$ cat config.mk
export PLATFORM = asap7
export DESIGN_NAME = mem_wb_stage
export DESIGN_NICKNAME = d
export VERILOG_FILES = /design/src/rtl/pipe_pkg.sv /design/src/rtl/dm_handshake_fsm.sv /design/src/rtl/mem_wb_stage.sv
export SDC_FILE = /design/constraint.sdc
export NUM_CORES = 1
export LEC_CHECK = 0
export BUFFER_PORTS_ARGS = -buffer_cell BUFx2_ASAP7_75t_R
export CAP_MARGIN = 40
export CORE_MARGIN = 1
export CORE_UTILIZATION = 57
export CORNER = TC
export CTS_CLUSTER_DIAMETER = 5
export DETAILED_ROUTE_END_ITERATION = 8
export GPL_TIMING_DRIVEN = 1
export PLACE_DENSITY = 0.88
export SLEW_MARGIN = 40
export SYNTH_ARGS = -nofsm -noshare
export SYNTH_HDL_FRONTEND = slang
export SYNTH_SLANG_ARGS = --single-unit
$ cat constraint.sdc
# times in ps, capacitances in fF
create_clock -name clk -period 430 [get_ports clk]
set_input_delay 86 -clock clk [delete_from_list [all_inputs] [get_ports clk]]
set_output_delay 86 -clock clk [all_outputs]
set_load 0.5 [all_outputs]
$ cat src/rtl/pipe_pkg.sv
// Shared pipeline types for the MEM/WB slice: widths, MEM handshake states
// and the MEM/WB register bundle.
package pipe_pkg;

    localparam int DATA_W = 32;
    localparam int ADDR_W = 32;
    localparam int REG_W  = 5;

    typedef enum logic [0:0] {
        IDLE   = 1'b0,
        ACCESS = 1'b1
    } mem_state_t;

    typedef struct packed {
        logic              RegWrite;
        logic              MemtoReg;
        logic [DATA_W-1:0] ALU;
        logic [DATA_W-1:0] MEM;
        logic [REG_W-1:0]  rd;
    } mem_wb_t;

    function automatic logic is_misaligned(input logic [1:0] byte_lsb);
        return byte_lsb != 2'b00;
    endfunction

endpackage

$ cat src/rtl/dm_handshake_fsm.sv
// Data-memory req/ack sequencer: state register, registered request fields,
// upstream stall. Optional MEM_MISALIGN_TRAP_EN suppresses misaligned accesses.
module dm_handshake_fsm
    import pipe_pkg::*;
#(
    parameter int ADDR_W = 32,
    parameter int DATA_W = 32
) (
    input  logic              clk,
    input  logic              rst_n,
    input  logic              acc,
    input  logic              is_store,
    input  logic [ADDR_W-1:0] addr,
    input  logic [DATA_W-1:0] wdata,
    input  logic              dm_ack,
`ifdef MEM_MISALIGN_TRAP_EN
    input  logic              misalign,
    output logic              trap_pulse,
`endif
    output logic              dm_req,
    output logic              dm_we,
    output logic [ADDR_W-1:0] dm_addr,
    output logic [DATA_W-1:0] dm_wdata,
    output logic              stall,
    output logic              load_en,
    output mem_state_t        state_dbg
);

    mem_state_t state_q, state_d;
    logic       issue;
    logic       trap;
    logic       trap_chk;

`ifdef MEM_MISALIGN_TRAP_EN
    assign trap_chk = misalign;
`else
    assign trap_chk = 1'b0;
`endif

    // Handshake: dm_req stays high with we/addr/wdata frozen from the issue edge
    // until the edge that samples the single-cycle dm_ack; dm_ack outside ACCESS is ignored.
    always_comb begin
        state_d = state_q;
        stall   = 1'b0;
        issue   = 1'b0;
        load_en = 1'b0;
        trap    = 1'b0;
        case (state_q)
            IDLE: begin
                if (!acc) begin
                    load_en = 1'b1;
                end else if (trap_chk) begin
                    trap = 1'b1;
                end else begin
                    issue   = 1'b1;
                    stall   = 1'b1;
                    state_d = ACCESS;
                end
            end
            ACCESS: begin
                if (dm_ack) begin
                    load_en = 1'b1;
                    state_d = IDLE;
                end else begin
                    stall = 1'b1;
                end
            end
            default: state_d = IDLE;
        endcase
    end

    always_ff @(posedge clk or negedge rst_n) begin
        if (!rst_n) begin
            state_q  <= IDLE;
            dm_req   <= 1'b0;
            dm_we    <= 1'b0;
            dm_addr  <= '0;
            dm_wdata <= '0;
        end else begin
            state_q <= state_d;
            if (issue) begin
                dm_req   <= 1'b1;
                dm_we    <= is_store;
                dm_addr  <= addr;
                dm_wdata <= wdata;
            end else if (state_q == ACCESS && dm_ack) begin
                dm_req <= 1'b0;
            end
        end
    end

`ifdef MEM_MISALIGN_TRAP_EN
    always_ff @(posedge clk or negedge rst_n) begin
        if (!rst_n) trap_pulse <= 1'b0;
        else        trap_pulse <= trap;
    end
`else
    logic unused_trap;
    assign unused_trap = trap;
`endif

    assign state_dbg = state_q;

endmodule

$ cat src/rtl/mem_wb_stage.sv
// MEM stage and MEM/WB register: data-memory access over req/ack with pipeline
// stall. Define MEM_MISALIGN_TRAP_EN to trap misaligned lw/sw (adds misalign_o).
module mem_wb_stage #(
    parameter int DATA_W = 32,
    parameter int ADDR_W = 32,
    parameter int REG_W  = 5
) (
    input  logic              clk,
    input  logic              rst_n,
    input  logic              RegWrite_i,
    input  logic              MemtoReg_i,
    input  logic              MemRead_i,
    input  logic              MemWrite_i,
    input  logic [DATA_W-1:0] ALU_i,
    input  logic [DATA_W-1:0] rt_i,
    input  logic [REG_W-1:0]  rd_i,
    output logic              dm_req_o,
    output logic              dm_we_o,
    output logic [ADDR_W-1:0] dm_addr_o,
    output logic [DATA_W-1:0] dm_wdata_o,
    input  logic              dm_ack_i,
    input  logic [DATA_W-1:0] dm_rdata_i,
    output logic              stall_o,
`ifdef MEM_MISALIGN_TRAP_EN
    output logic              misalign_o,
`endif
    output logic              RegWrite_o,
    output logic              MemtoReg_o,
    output logic [DATA_W-1:0] ALU_o,
    output logic [DATA_W-1:0] MEM_o,
    output logic [REG_W-1:0]  rd_o
);

    import pipe_pkg::*;

    // The bundle type is sized by pipe_pkg; keep these parameters at the package values.
    mem_wb_t    wb_q;
    mem_state_t state_dbg;
    logic       acc;
    logic       is_load;
    logic       load_en;

    assign acc     = MemRead_i | MemWrite_i;
    // A store wins when both MemRead_i and MemWrite_i are set.
    assign is_load = MemRead_i & ~MemWrite_i;

    dm_handshake_fsm #(
        .ADDR_W(ADDR_W),
        .DATA_W(DATA_W)
    ) u_fsm (
        .clk       (clk),
        .rst_n     (rst_n),
        .acc       (acc),
        .is_store  (MemWrite_i),
        .addr      (ALU_i[ADDR_W-1:0]),
        .wdata     (rt_i),
        .dm_ack    (dm_ack_i),
`ifdef MEM_MISALIGN_TRAP_EN
        .misalign  (is_misaligned(ALU_i[1:0])),
        .trap_pulse(misalign_o),
`endif
        .dm_req    (dm_req_o),
        .dm_we     (dm_we_o),
        .dm_addr   (dm_addr_o),
        .dm_wdata  (dm_wdata_o),
        .stall     (stall_o),
        .load_en   (load_en),
        .state_dbg (state_dbg)
    );

    // load_en is only raised for an access on its ack cycle, so is_load there
    // means the read data is valid on dm_rdata_i.
    always_ff @(posedge clk or negedge rst_n) begin
        if (!rst_n) begin
            wb_q <= '0;
        end else if (load_en) begin
            wb_q.RegWrite <= RegWrite_i;
            wb_q.MemtoReg <= MemtoReg_i;
            wb_q.ALU      <= ALU_i;
            wb_q.rd       <= rd_i;
            if (is_load) wb_q.MEM <= dm_rdata_i;
        end else begin
            wb_q.RegWrite <= 1'b0;
            wb_q.MemtoReg <= 1'b0;
        end
    end

    assign RegWrite_o = wb_q.RegWrite;
    assign MemtoReg_o = wb_q.MemtoReg;
    assign ALU_o      = wb_q.ALU;
    assign MEM_o      = wb_q.MEM;
    assign rd_o       = wb_q.rd;

endmodule

* Yosys cells after proc, flatten, opt, wreduce, memory -nomap -nowiden
Index checks and enable logic that the tools add are counted.
Storage, ports and cells: flip-flop bits (word level) 138, input bits 108
Cells by class: multiplexer cells 10, bitwise gates (word level) 4, reduce and logical (&&, ||, !) cells 3
Operators by type and width (count):
- 1-bit 2-to-1 mux | 7
- 1-bit one-hot mux with 2 select lines | 2
- 2-bit 2-to-1 mux | 1
- 1-bit inverter | 2
- 2-bit AND reduction | 1
- 2-bit nonzero test | 1
- 1-bit bitwise AND | 1
- 1-bit logical AND | 1
- 1-bit OR | 1

* Depth between registers and ports, before layout
Gate-level depths: netlist of run 1.
depth in word-level cells 4, gate-level depth with buffers 6, gate-level depth less buffers 3

* By module
Synthesis of run 1 repeated with hierarchy kept, for this count alone.
Second synthesis, totals: cells, all modules 600, area total of the unflattened synthesis 90.148 um2
Modules (own cells, without submodules):
- mem_wb_stage | times used 1, cells an instance 309, area each 45.504 um2, sequential area each 26.915 um2
- dm_handshake_fsm | times used 1, cells an instance 291, area each 44.644 um2, sequential area each 25.398 um2

* Least setup slack after synthesis of run 1
OpenSTA, ideal clock, no wires.
path type input -> output, from input port MemRead_i, to output port stall_o, data arrival time 181.4 ps, setup slack 162.6 ps, stages on the path 5, path buffers 2, path through BUFx6f > NOR2x2 > BUFx3 > AND2x2 > NOR2x1
Between the ends: cells in the longest elaborated chain, start to end 3
Ends and longest elaborated chain:
- start, declared | RTL line mem_wb_stage.sv:12 | input logic MemRead_i,
- 1-bit OR | RTL line mem_wb_stage.sv:43 | assign acc = MemRead_i | MemWrite_i;
- 1-bit 2-to-1 mux | RTL line dm_handshake_fsm.sv:50 | if (!acc) begin
- 1-bit one-hot mux with 2 select lines | RTL line dm_handshake_fsm.sv:48 | case (state_q)
- end, declared | RTL line mem_wb_stage.sv:23 | output logic stall_o,
No other way between the ends.

* Worst setup path in the final report of run 1
from register u_fsm.state_q (netlist: u_fsm.state_dbg), to output port stall_o
Between the ends: cells in the longest elaborated chain, start to end 2
Ends and longest elaborated chain:
- start, declared | RTL line dm_handshake_fsm.sv:29 | mem_state_t state_q, state_d;
- start signal, assigned | RTL line dm_handshake_fsm.sv:80 | state_q <= state_d;
- 1-bit inverter
- 1-bit one-hot mux with 2 select lines * | RTL line dm_handshake_fsm.sv:48
Every way passes the cells marked *; elsewhere a longest branch is shown, timed or not.

==> qor.yml, run 1 <==
worst_setup_path:
  worst_ep_arrival_time_ps: 242
  end_kind: "output pin"
  cp-start-kind: "flop"
  critPathMaxFanout: 5
  required_ps: 344
  critical_path_class: "flop to output pin"
routing:
  vias: 7739
  drt-total-wl_um: 2220
  drt_pass1_iterations: 4
  post_drt_via_cell_ratio: 6.70
  drtAntennaViolNets: 0
  wl_per_cell_um: 1.92
  drc: 0
  drt_iter0_drc: 234
clock_network:
  clock_latency_ps: 82
  clkSlewWorstSetupHoldPaths_ps: 15
  cts.path.max_buffers: 2
  htree_levels: 4
  cts_buffers: 17
  root_buffer: "BUFx4"
  cts_resized: 0
  cts_tree: "done"
  ctsHoldBuffers: 0
  post-cts-setup-buffers: 0
  cts_sinks: 138
power_and_ir_drop:
  cellPowerDensity_nw_per_um2: 9390
  p_leak_nw: 85.2
  ir_drop_mv: 3.49
global_route:
  grt_max_degree: 74
  grt_pass1_vias: 7237
  grtUsageTotal_pct: 11.7
  grt-ovfl-total: 0
  grt_pass1_wl_um: 3480
floorplan:
  start_util_pct: 58.5
  core.rowCount: 48
  die_w_um: 15.2
  dieArea_um2: 232
  num_io_pins: 246
  die_y_um: 15.2
  core_um2: 171
timing:
  fin_skew_ps: 4.78
  hold_ws_ps: 18.9
  worst_slew_pin_slew_ps: 174
  finalHoldViolations: 0
  final.period_utilization_pct: 76.4
  fmax_mhz: 3050
  grt_setup_unrepaired: "false"
  slew_viol_final: 0
  period_minus_slack_ps: 328
  finalSetupViolCount: 0
  tns_ps: 0
  maxSlewHeadroom_pct: 45.7
yosys:
  synth_area_leaders: "DFFASRHQNx1 (52%), OA21x2 (11%), INVx1 (6.0%)"
  synth_top_cells_by_count: "DFFASRHQNx1 (138), INVx1 (138), OA21x2 (104)"
  synth_cells: 690
  synthDistinctLibCells: 22
  ys_async_sr_fraction_pct: 100
  synth_warnings: 1
  yosysTopAreaCell: "DFFASRHQNx1"
  syn_area_um2: 99.9
  synth_seq_cells: 138
  synth_top_flop_cell: "DFFASRHQNx1"
  synth_top_area_share_pct: 52.4
  seq_area_frac_synth_pct: 52.4
  syn_area_per_cell_um2: 0.145
layout:
  area_growth_pct: 28.0
  nets: 1154
  drive_gt1_share_pct: 44.3
  antenna_cells: 0
  fin_area_um2: 128
  fin_util_pct: 74.9
  fillerInstances: 837
place:
  routabilityCongestion: 0.573
  hpwlAfterDp_um: 1570
  placed_area_um2: 123
  port_buffers: 245
min_path:
  worstHoldPathType: "input port to flop"
outcome:
  status: "finished, final reports clean"
flow_run:
  drv_cap: 0
[cell families (layout without fill, tap and decap cells)]
family / count (synthesis) / count (layout) / synth area share (%)
buf+inv: 199 / 431 / 11.5
flops: 138 / 138 / 52.4
simple gates: 176 / 176 / 16.5
compound gates: 176 / 176 / 19.6
other cells: 1 / 138 / 0.0438
[metrics by stage]
step	setup slack [ps]	std cells	power, mW
floorplan	163	827	0.709
global placement	114	1121	0.833
detailed placement	108	1121	0.838
CTS	98.8	1153	1.20
global route	86.8	1155	1.24
finish	102	1155	1.20
[critical path, cell delays in order (launching register included)]
cell         delay, ps
DFFASRHQNx1         78
INVx2               15
AND2x2              27
NOR2x1              17
BUFx2               22
[power breakdown]
part	internal (mW)	leakage, nW	total, mW	switching (mW)
combinational	0.200	53.3	0.358	0.158
sequential	0.434	24.7	0.475	0.0404
clock	0.205	7.23	0.368	0.163
[cell usage in the layout (no fill, tap or decap), drive strengths merged]
cell type / instances
BUF: 279
AND2: 39
OR4: 1
OAI21: 2
TIEHI: 138
AO21: 33
INV: 152
OA21: 104
AO221: 37
AND3: 37
NAND2: 65
DFFASRHQN: 138
NOR2: 2
AND5: 32
[layout make-up]
cell class | count | area [um2] | share of cell area (%)
clock buffers | 21 | 4.02 | 3.15
clock inverters | 11 | 1.05 | 0.821
inverters | 141 | 6.23 | 4.87
multi-input cells | 352 | 36.0 | 28.2
flip-flops and latches | 138 | 52.3 | 40.9
well taps | 96 | 2.80 | 2.19
tie cells | 138 | 6.04 | 4.72
repair buffers | 258 | 19.4 | 15.2
[worst paths after layout]
kind,from,endpoint,slack [ps],cells past startpoint
max reg2reg,u_fsm.state_dbg$_DFF_PN0_,ALU_o[1]$_DFFE_PN0P_,130,3
min in group asynchronous,rst_n,MEM_o[18]$_DFFE_PN0P_,27,1
min,RegWrite_i,RegWrite_o$_DFF_PN0_,19,2
max,u_fsm.state_dbg$_DFF_PN0_,stall_o,102,4
min reg2reg,u_fsm.dm_req$_DFFE_PN0P_,u_fsm.dm_req$_DFFE_PN0P_,58,1
max in group asynchronous,rst_n,MEM_o[24]$_DFFE_PN0P_,284,2
[layer usage]
metal / vias up / GRT usage (%) / wire [um]
M4: 143 / 5.93 / 337
M3: 687 / 22.7 / 1060
M5: 2 / 4.16 / 119
M2: 4067 / 25.3 / 701
M1: 2840 / - / -
M6: 0 / 0 / 0
M7: - / 0 / 0
[flip-flops by register name (all words and copies together) (netlist names)]
name,cells
MemtoReg_o,1
u_fsm.dm_we,1
ALU_o,32
rd_o,5
u_fsm.dm_req,1
RegWrite_o,1
MEM_o,32
u_fsm.dm_wdata,32
u_fsm.dm_addr,32
u_fsm.state_dbg,1
(Power assumes the default switching activity.)
==> run 2: changes to the inputs <==
Settings changed: CORE_UTILIZATION 57 to 53, PLACE_DENSITY 0.88 to 0.83.
Clock period 430 ps to 320 ps, I/O delays scaled along.
==> run 2 against run 1 <==
  * Register-to-register slack got worse by 85 ps
  * Flip-flop and latch count did not move
  * Critical path type unchanged
  * Critical path depth did not move
  * Non-clock buffer count rose by 45
  * Sequential power rose by 34%
  * Critical endpoint unchanged
  * Global-route usage fell by 0.43 points
  * Wire length rose by 4.5%
==> qor.yml, run 2 (synthesized netlist as in run 1, its figures left out) <==
clock_network:
  clkSlewWorstSetupHoldPaths_ps: 16
  root_buffer: "BUFx4"
  cts.path.max_buffers: 2
  cts_sinks: 138
  cts_buffers: 17
  clock_latency_ps: 84
  htree_levels: 4
  cts_tree: "done"
timing:
  layout_setup_ws_ps: 11.7
  fmax_mhz: 3240
  slew_viol_final: 0
  grt_setup_unrepaired: "false"
  tns_ps: 0
  maxSlewHeadroom_pct: 53.4
  fin_skew_ps: 5.39
  final.period_utilization_pct: 96.3
  finalHoldViolations: 0
  period_minus_slack_ps: 308
  worst_slew_pin_slew_ps: 149
  finalSetupViolCount: 0
floorplan:
  core_um2: 184
  start_util_pct: 54.2
  die_w_um: 15.7
  die_y_um: 15.7
  core.rowCount: 50
  dieArea_um2: 247
  num_io_pins: 246
min_path:
  worstHoldPathType: "input port to flop"
  hold_depth: 2
  worst_hold_path.endpoint: "u_fsm.dm_addr[24]$_DFFE_PN0P_"
  hp-start: "ALU_i[24]"
power_and_ir_drop:
  cellPowerDensity_nw_per_um2: 12300
  p_leak_nw: 88.9
  ir_drop_mv: 3.63
routing:
  vias: 7862
  drc: 0
  drt_pass1_iterations: 4
  post_drt_via_cell_ratio: 6.54
  drt_iter0_drc: 252
  wl_per_cell_um: 1.93
  drt-total-wl_um: 2320
  drtAntennaViolNets: 0
global_route:
  grt-ovfl-total: 0
  grtUsageTotal_pct: 11.3
  grt_pass1_wl_um: 3580
  grt_max_degree: 80
  grt_pass1_vias: 7268
layout:
  nets: 1199
  antenna_cells: 0
  final_common_cell: "BUFx2"
  final_cell_mix: "BUFx2 (279), DFFASRHQNx1 (138), TIEHIx1 (138), INVx1 (138), OA21x2 (104)"
  area_growth_pct: 31.8
  fillerInstances: 892
  drive_gt1_share_pct: 46.6
  fin_util_pct: 71.4
worst_setup_path:
  cpMaxStageDelayCell: "DFFASRHQNx1"
  required_ps: 256
  cpPeakStageDelay_ps: 78
  worst_ep_arrival_time_ps: 244
  reg2reg_to: "u_fsm.dm_wdata[20]$_DFFE_PN0P_"
  critPathMaxFanout: 4
  r2r_cells: 5
  critical_path_class: "flop to output pin"
  rr_startpoint: "u_fsm.state_dbg$_DFF_PN0_"
  end_kind: "output pin"
  cp-start-kind: "flop"
  reg2reg_slack_ps: 45
  path_cells: "INVx2, AND2x4, NOR2x2, BUFx3"
place:
  place_worst_setup_slack_ps: 54.6
  hpwlAfterDp_um: 1640
  routabilityCongestion: 0.564
  port_buffers: 245
outcome:
  status: "finished, final reports clean"
flow_run:
  drv_cap: 0
## run 2: changes by cell type in the layout (fill, tap and decap cells not counted), moves of 2 or more
cell	delta
BUFx2	+34
BUFx3	+9
AND2x2	-2
AND2x4	+2
INVx3	+2
INVx6	-2
## run 2: worst max-delay path by stage
stage	cells past startpoint	slack [ps]	from	to
floorplan	5	84	u_fsm.state_dbg$_DFF_PN0_	stall_o
global placement	4	59	MemRead_i	ALU_o[18]$_DFFE_PN0P_
detailed placement	4	55	MemRead_i	ALU_o[3]$_DFFE_PN0P_
CTS	4	3	u_fsm.state_dbg$_DFF_PN0_	stall_o
global route	4	2	u_fsm.state_dbg$_DFF_PN0_	stall_o
finish	4	12	u_fsm.state_dbg$_DFF_PN0_	stall_o
## run 2: layout make-up
type,count,area [um2],area share [%]
tie cells,138,6.04,4.58
clock inverters,12,1.30,0.985
repair buffers,303,22.9,17.4
inverters,141,6.23,4.73
multi-input cells,352,36.2,27.5
clock buffers,19,3.78,2.87
well taps,100,2.92,2.21
flip-flops and latches,138,52.3,39.7
## run 2: timing repair
| item | CTS | global route |
|---|---|---|
| gates resized for setup | 1 | 4 |
| setup buffers | 3 | 1 |
| setup endpoints to repair | 1 | 1 |
| hold endpoints to repair | 2 | 38 |
| hold buffers | 2 | 34 |
## run 2: power breakdown
group | internal (mW) | total, mW | switching (mW)
logic | 0.279 | 0.496 | 0.218
registers | 0.583 | 0.637 | 0.0534
clock network | 0.263 | 0.483 | 0.219
total | 1.13 | 1.62 | 0.491
## run 2: worst max-delay path: cells and delay by family, from the launching register on
kind / cells / cell delay [ps]
simple gates: 2 / 39
flops: 1 / 78
buf+inv: 2 / 42
## run 2: per-stage QoR
stage	power, mW	hold WS [ps]	cells	instance area [um2]
2_1_floorplan	0.953	42.8	827	106
6_report	1.62	5.46	1203	132
3_3_place_gp	1.12	59.1	1132	123
4_1_cts	1.61	0.357	1168	129
3_5_place_dp	1.13	61.1	1132	123
5_1_grt	1.67	0.0128	1203	132
## run 2: metal layers
| metal | track usage (%) | vias to the layer above | routed length (um) | share of wire [%] |
|---|---|---|---|---|
| M1 | - | 2929 | - | - |
| M2 | 24.1 | 4127 | 742 | 32 |
| M3 | 21.9 | 650 | 1130 | 48 |
| M4 | 5.35 | 156 | 328 | 14 |
| M5 | 4.46 | 0 | 127 | 5.5 |
| M6 | 0 | 0 | 0 | 0 |
| M7 | 0 | - | 0 | 0 |
==> run 3: changes to the inputs <==
Settings changed: ABC_AREA from default to 1, PLACE_DENSITY 0.83 to 0.82, RECOVER_POWER from default to 50.
==> run 3 against run 2 <==
  * Non-clock buffer count is 12 higher
  * Flip-flop and latch count is the same
  * Combinational power is 54% higher
  * Critical endpoint is now u_fsm.dm_addr[1]$_DFFE_PN0P_
  * Largest power group unchanged
==> qor.yml, run 3 <==
outcome:
  status: "finished, final reports clean"
routing:
  vias: 7292
  drt_pass1_iterations: 3
  drtAntennaViolNets: 0
  drt_iter0_drc: 133
  drt-total-wl_um: 2170
  wl_per_cell_um: 1.79
  dr_wl_m3_um: 1040
  m2Wirelength_um: 681
  wl_m4_um: 317
  drc: 0
  post_drt_via_cell_ratio: 6.01
yosys:
  syn_area_um2: 103
  synth_seq_cells: 138
  yosysMostFrequentCell: "INVx1"
  ys_async_sr_fraction_pct: 100
  synth_top_flop_cell: "DFFASRHQNx1"
  syn_area_per_cell_um2: 0.153
  synth_top_area_share_pct: 50.9
  synth_top_cells_by_count: "INVx1 (140), DFFASRHQNx1 (138), NAND2x1 (70), OAI21x1 (70), NAND3x1 (69)"
  synth_cells: 672
  synthDistinctLibCells: 19
  synth_area_leaders: "DFFASRHQNx1 (51%), NAND3x1 (11%), OAI21x1 (8.0%)"
  synth_warnings: 1
  seq_area_frac_synth_pct: 50.9
  yosysTopAreaCell: "DFFASRHQNx1"
clock_network:
  cts.path.max_buffers: 2
  cts_tree: "done"
  htree_levels: 4
  cts_buffers: 17
  cts_sinks: 138
  root_buffer: "BUFx4"
  clkSlewWorstSetupHoldPaths_ps: 16
  clock_latency_ps: 82
layout:
  final_common_cell: "BUFx2"
  drive_gt1_share_pct: 31.7
  area_growth_pct: 32.1
  nets: 1207
  antenna_cells: 0
  final_cell_mix: "BUFx2 (299), INVx1 (141), DFFASRHQNx1 (138), TIEHIx1 (138)"
min_path:
  hold_depth: 3
  hp-start: "ALU_i[14]"
  worst_hold_path.endpoint: "u_fsm.dm_addr[14]$_DFFE_PN0P_"
  worstHoldPathType: "input port to flop"
timing:
  finalSetupViolCount: 0
  worst_slew_pin_slew_ps: 306
  finalHoldViolations: 0
  fin_skew_ps: 4.04
  final.period_utilization_pct: 99.8
  maxSlewHeadroom_pct: 4.43
  period_minus_slack_ps: 320
  tns_ps: 0
  slew_viol_final: 0
  hold_ws_ps: 4.25
  fmax_mhz: 3130
  grt_setup_unrepaired: "false"
place:
  routabilityCongestion: 0.563
  port_buffers: 245
  hpwlAfterDp_um: 1590
worst_setup_path:
  critical_path_class: "flop to flop"
  rr_startpoint: "u_fsm.state_dbg$_DFF_PN0_"
  r2r_cells: 6
  reg2reg_to: "u_fsm.dm_addr[1]$_DFFE_PN0P_"
  critPathMaxFanout: 69
  worst_ep_arrival_time_ps: 374
  end_kind: "flop"
  required_ps: 375
  cp-start-kind: "flop"
  reg2reg_slack_ps: 0.5
floorplan:
  core_um2: 191
  core.rowCount: 51
  die_w_um: 15.9
  start_util_pct: 53.7
  die_y_um: 15.9
  dieArea_um2: 253
  num_io_pins: 246
global_route:
  grt_pass1_wl_um: 3440
  grt_max_degree: 70
  grtUsageTotal_pct: 10.7
  grt_pass1_vias: 7029
  grt-ovfl-total: 0
flow_run:
  drv_cap: 0
power_and_ir_drop:
  cellPowerDensity_nw_per_um2: 15400
  ir_drop_mv: 5.43
  p_leak_nw: 83.9
-- run 3: cell count changes in the layout (fill, tap and decap cells not counted), sizes merged, moves of 6 or more --
cell / previous run / this run
AND3: 37 / 2
NAND3: 0 / 69
AOI21: 0 / 65
AND2: 39 / 0
BUF: 322 / 338
AND5: 32 / 0
NOR2: 2 / 67
NAND2: 65 / 71
OA21: 104 / 1
OAI21: 2 / 70
AO221: 37 / 0
AO21: 33 / 0
-- run 3: how the worst max path moves through the flow --
stage | startpoint | to | slack [ps]
CTS | u_fsm.state_dbg$_DFF_PN0_ | stall_o | 5
detailed placement | MemWrite_i | u_fsm.dm_wdata[15]$_DFFE_PN0P_ | 51
floorplan | u_fsm.state_dbg$_DFF_PN0_ | stall_o | 77
global route | u_fsm.state_dbg$_DFF_PN0_ | stall_o | 3
global placement | MemWrite_i | u_fsm.dm_wdata[13]$_DFFE_PN0P_ | 54
finish | u_fsm.state_dbg$_DFF_PN0_ | u_fsm.dm_addr[1]$_DFFE_PN0P_ | 0.5
-- run 3: cell families after synthesis --
logic type / share of synthesized area (%)
flops: 50.9
other cells: 0.0426
compound gates: 15.6
simple gates: 22.9
buf+inv: 10.6
-- run 3: timing repair --
action,in CTS,in global routing
pin swaps,0,1
endpoints found under the setup margin,1,1
hold buffers,33,9
hold endpoints to repair,33,9
setup buffers,2,2
resized for setup,1,1
cloned,0,0
-- run 3: power by group --
part	leakage, nW	internal (mW)	switching, mW	total, mW
logic	51.9	0.324	0.438	0.762
clock network	7.27	0.290	0.208	0.498
registers	24.7	0.727	0.0966	0.823
total	83.9	1.34	0.742	2.08
-- run 3: layout make-up --
class	count	area [um2]
Fill cell	964	55.4
Tap cell	102	2.97
Multi-Input combinational cell	346	39.5
Clock inverter	8	0.714
Sequential cell	138	52.3
Clock buffer	23	4.37
Timing Repair Buffer	315	23.4
Tie cell	138	6.04
Inverter	143	6.31
-- run 3: stage by stage --
stage                     setup WS, ps  utilization (%)  cells  instance area (um2)  total power, mW
after floorplan                   76.7                -    809                  109             1.32
after global placement            53.9             66.8   1136                  128             1.58
after detailed placement          51.3             66.8   1136                  128             1.59
after CTS                         5.18             70.8   1202                  135             2.09
after global routing              3.02             71.0   1213                  136             2.16
final                            0.484             71.0   1213                  136             2.08
-- run 3: routing by layer --
| metal | up-vias | share of wire, % | GRT usage, % |
|---|---|---|---|
| M3 | 521 | 48 | 21.1 |
| M5 | 0 | 6.4 | 4.01 |
| M7 | - | 0 | 0 |
| M1 | 2763 | - | - |
| M2 | 3867 | 31 | 22.2 |
| M4 | 141 | 15 | 5.70 |
| M6 | 0 | 0 | 0 |
-- run 3: critical path: stages (launching register included) --
cell and delay, ps:
DFFASRHQNx1 72, BUFx2 30, OAI21x1 11, BUFx3 25, BUFx10 28, NOR2x1 37
AOI21x1 20
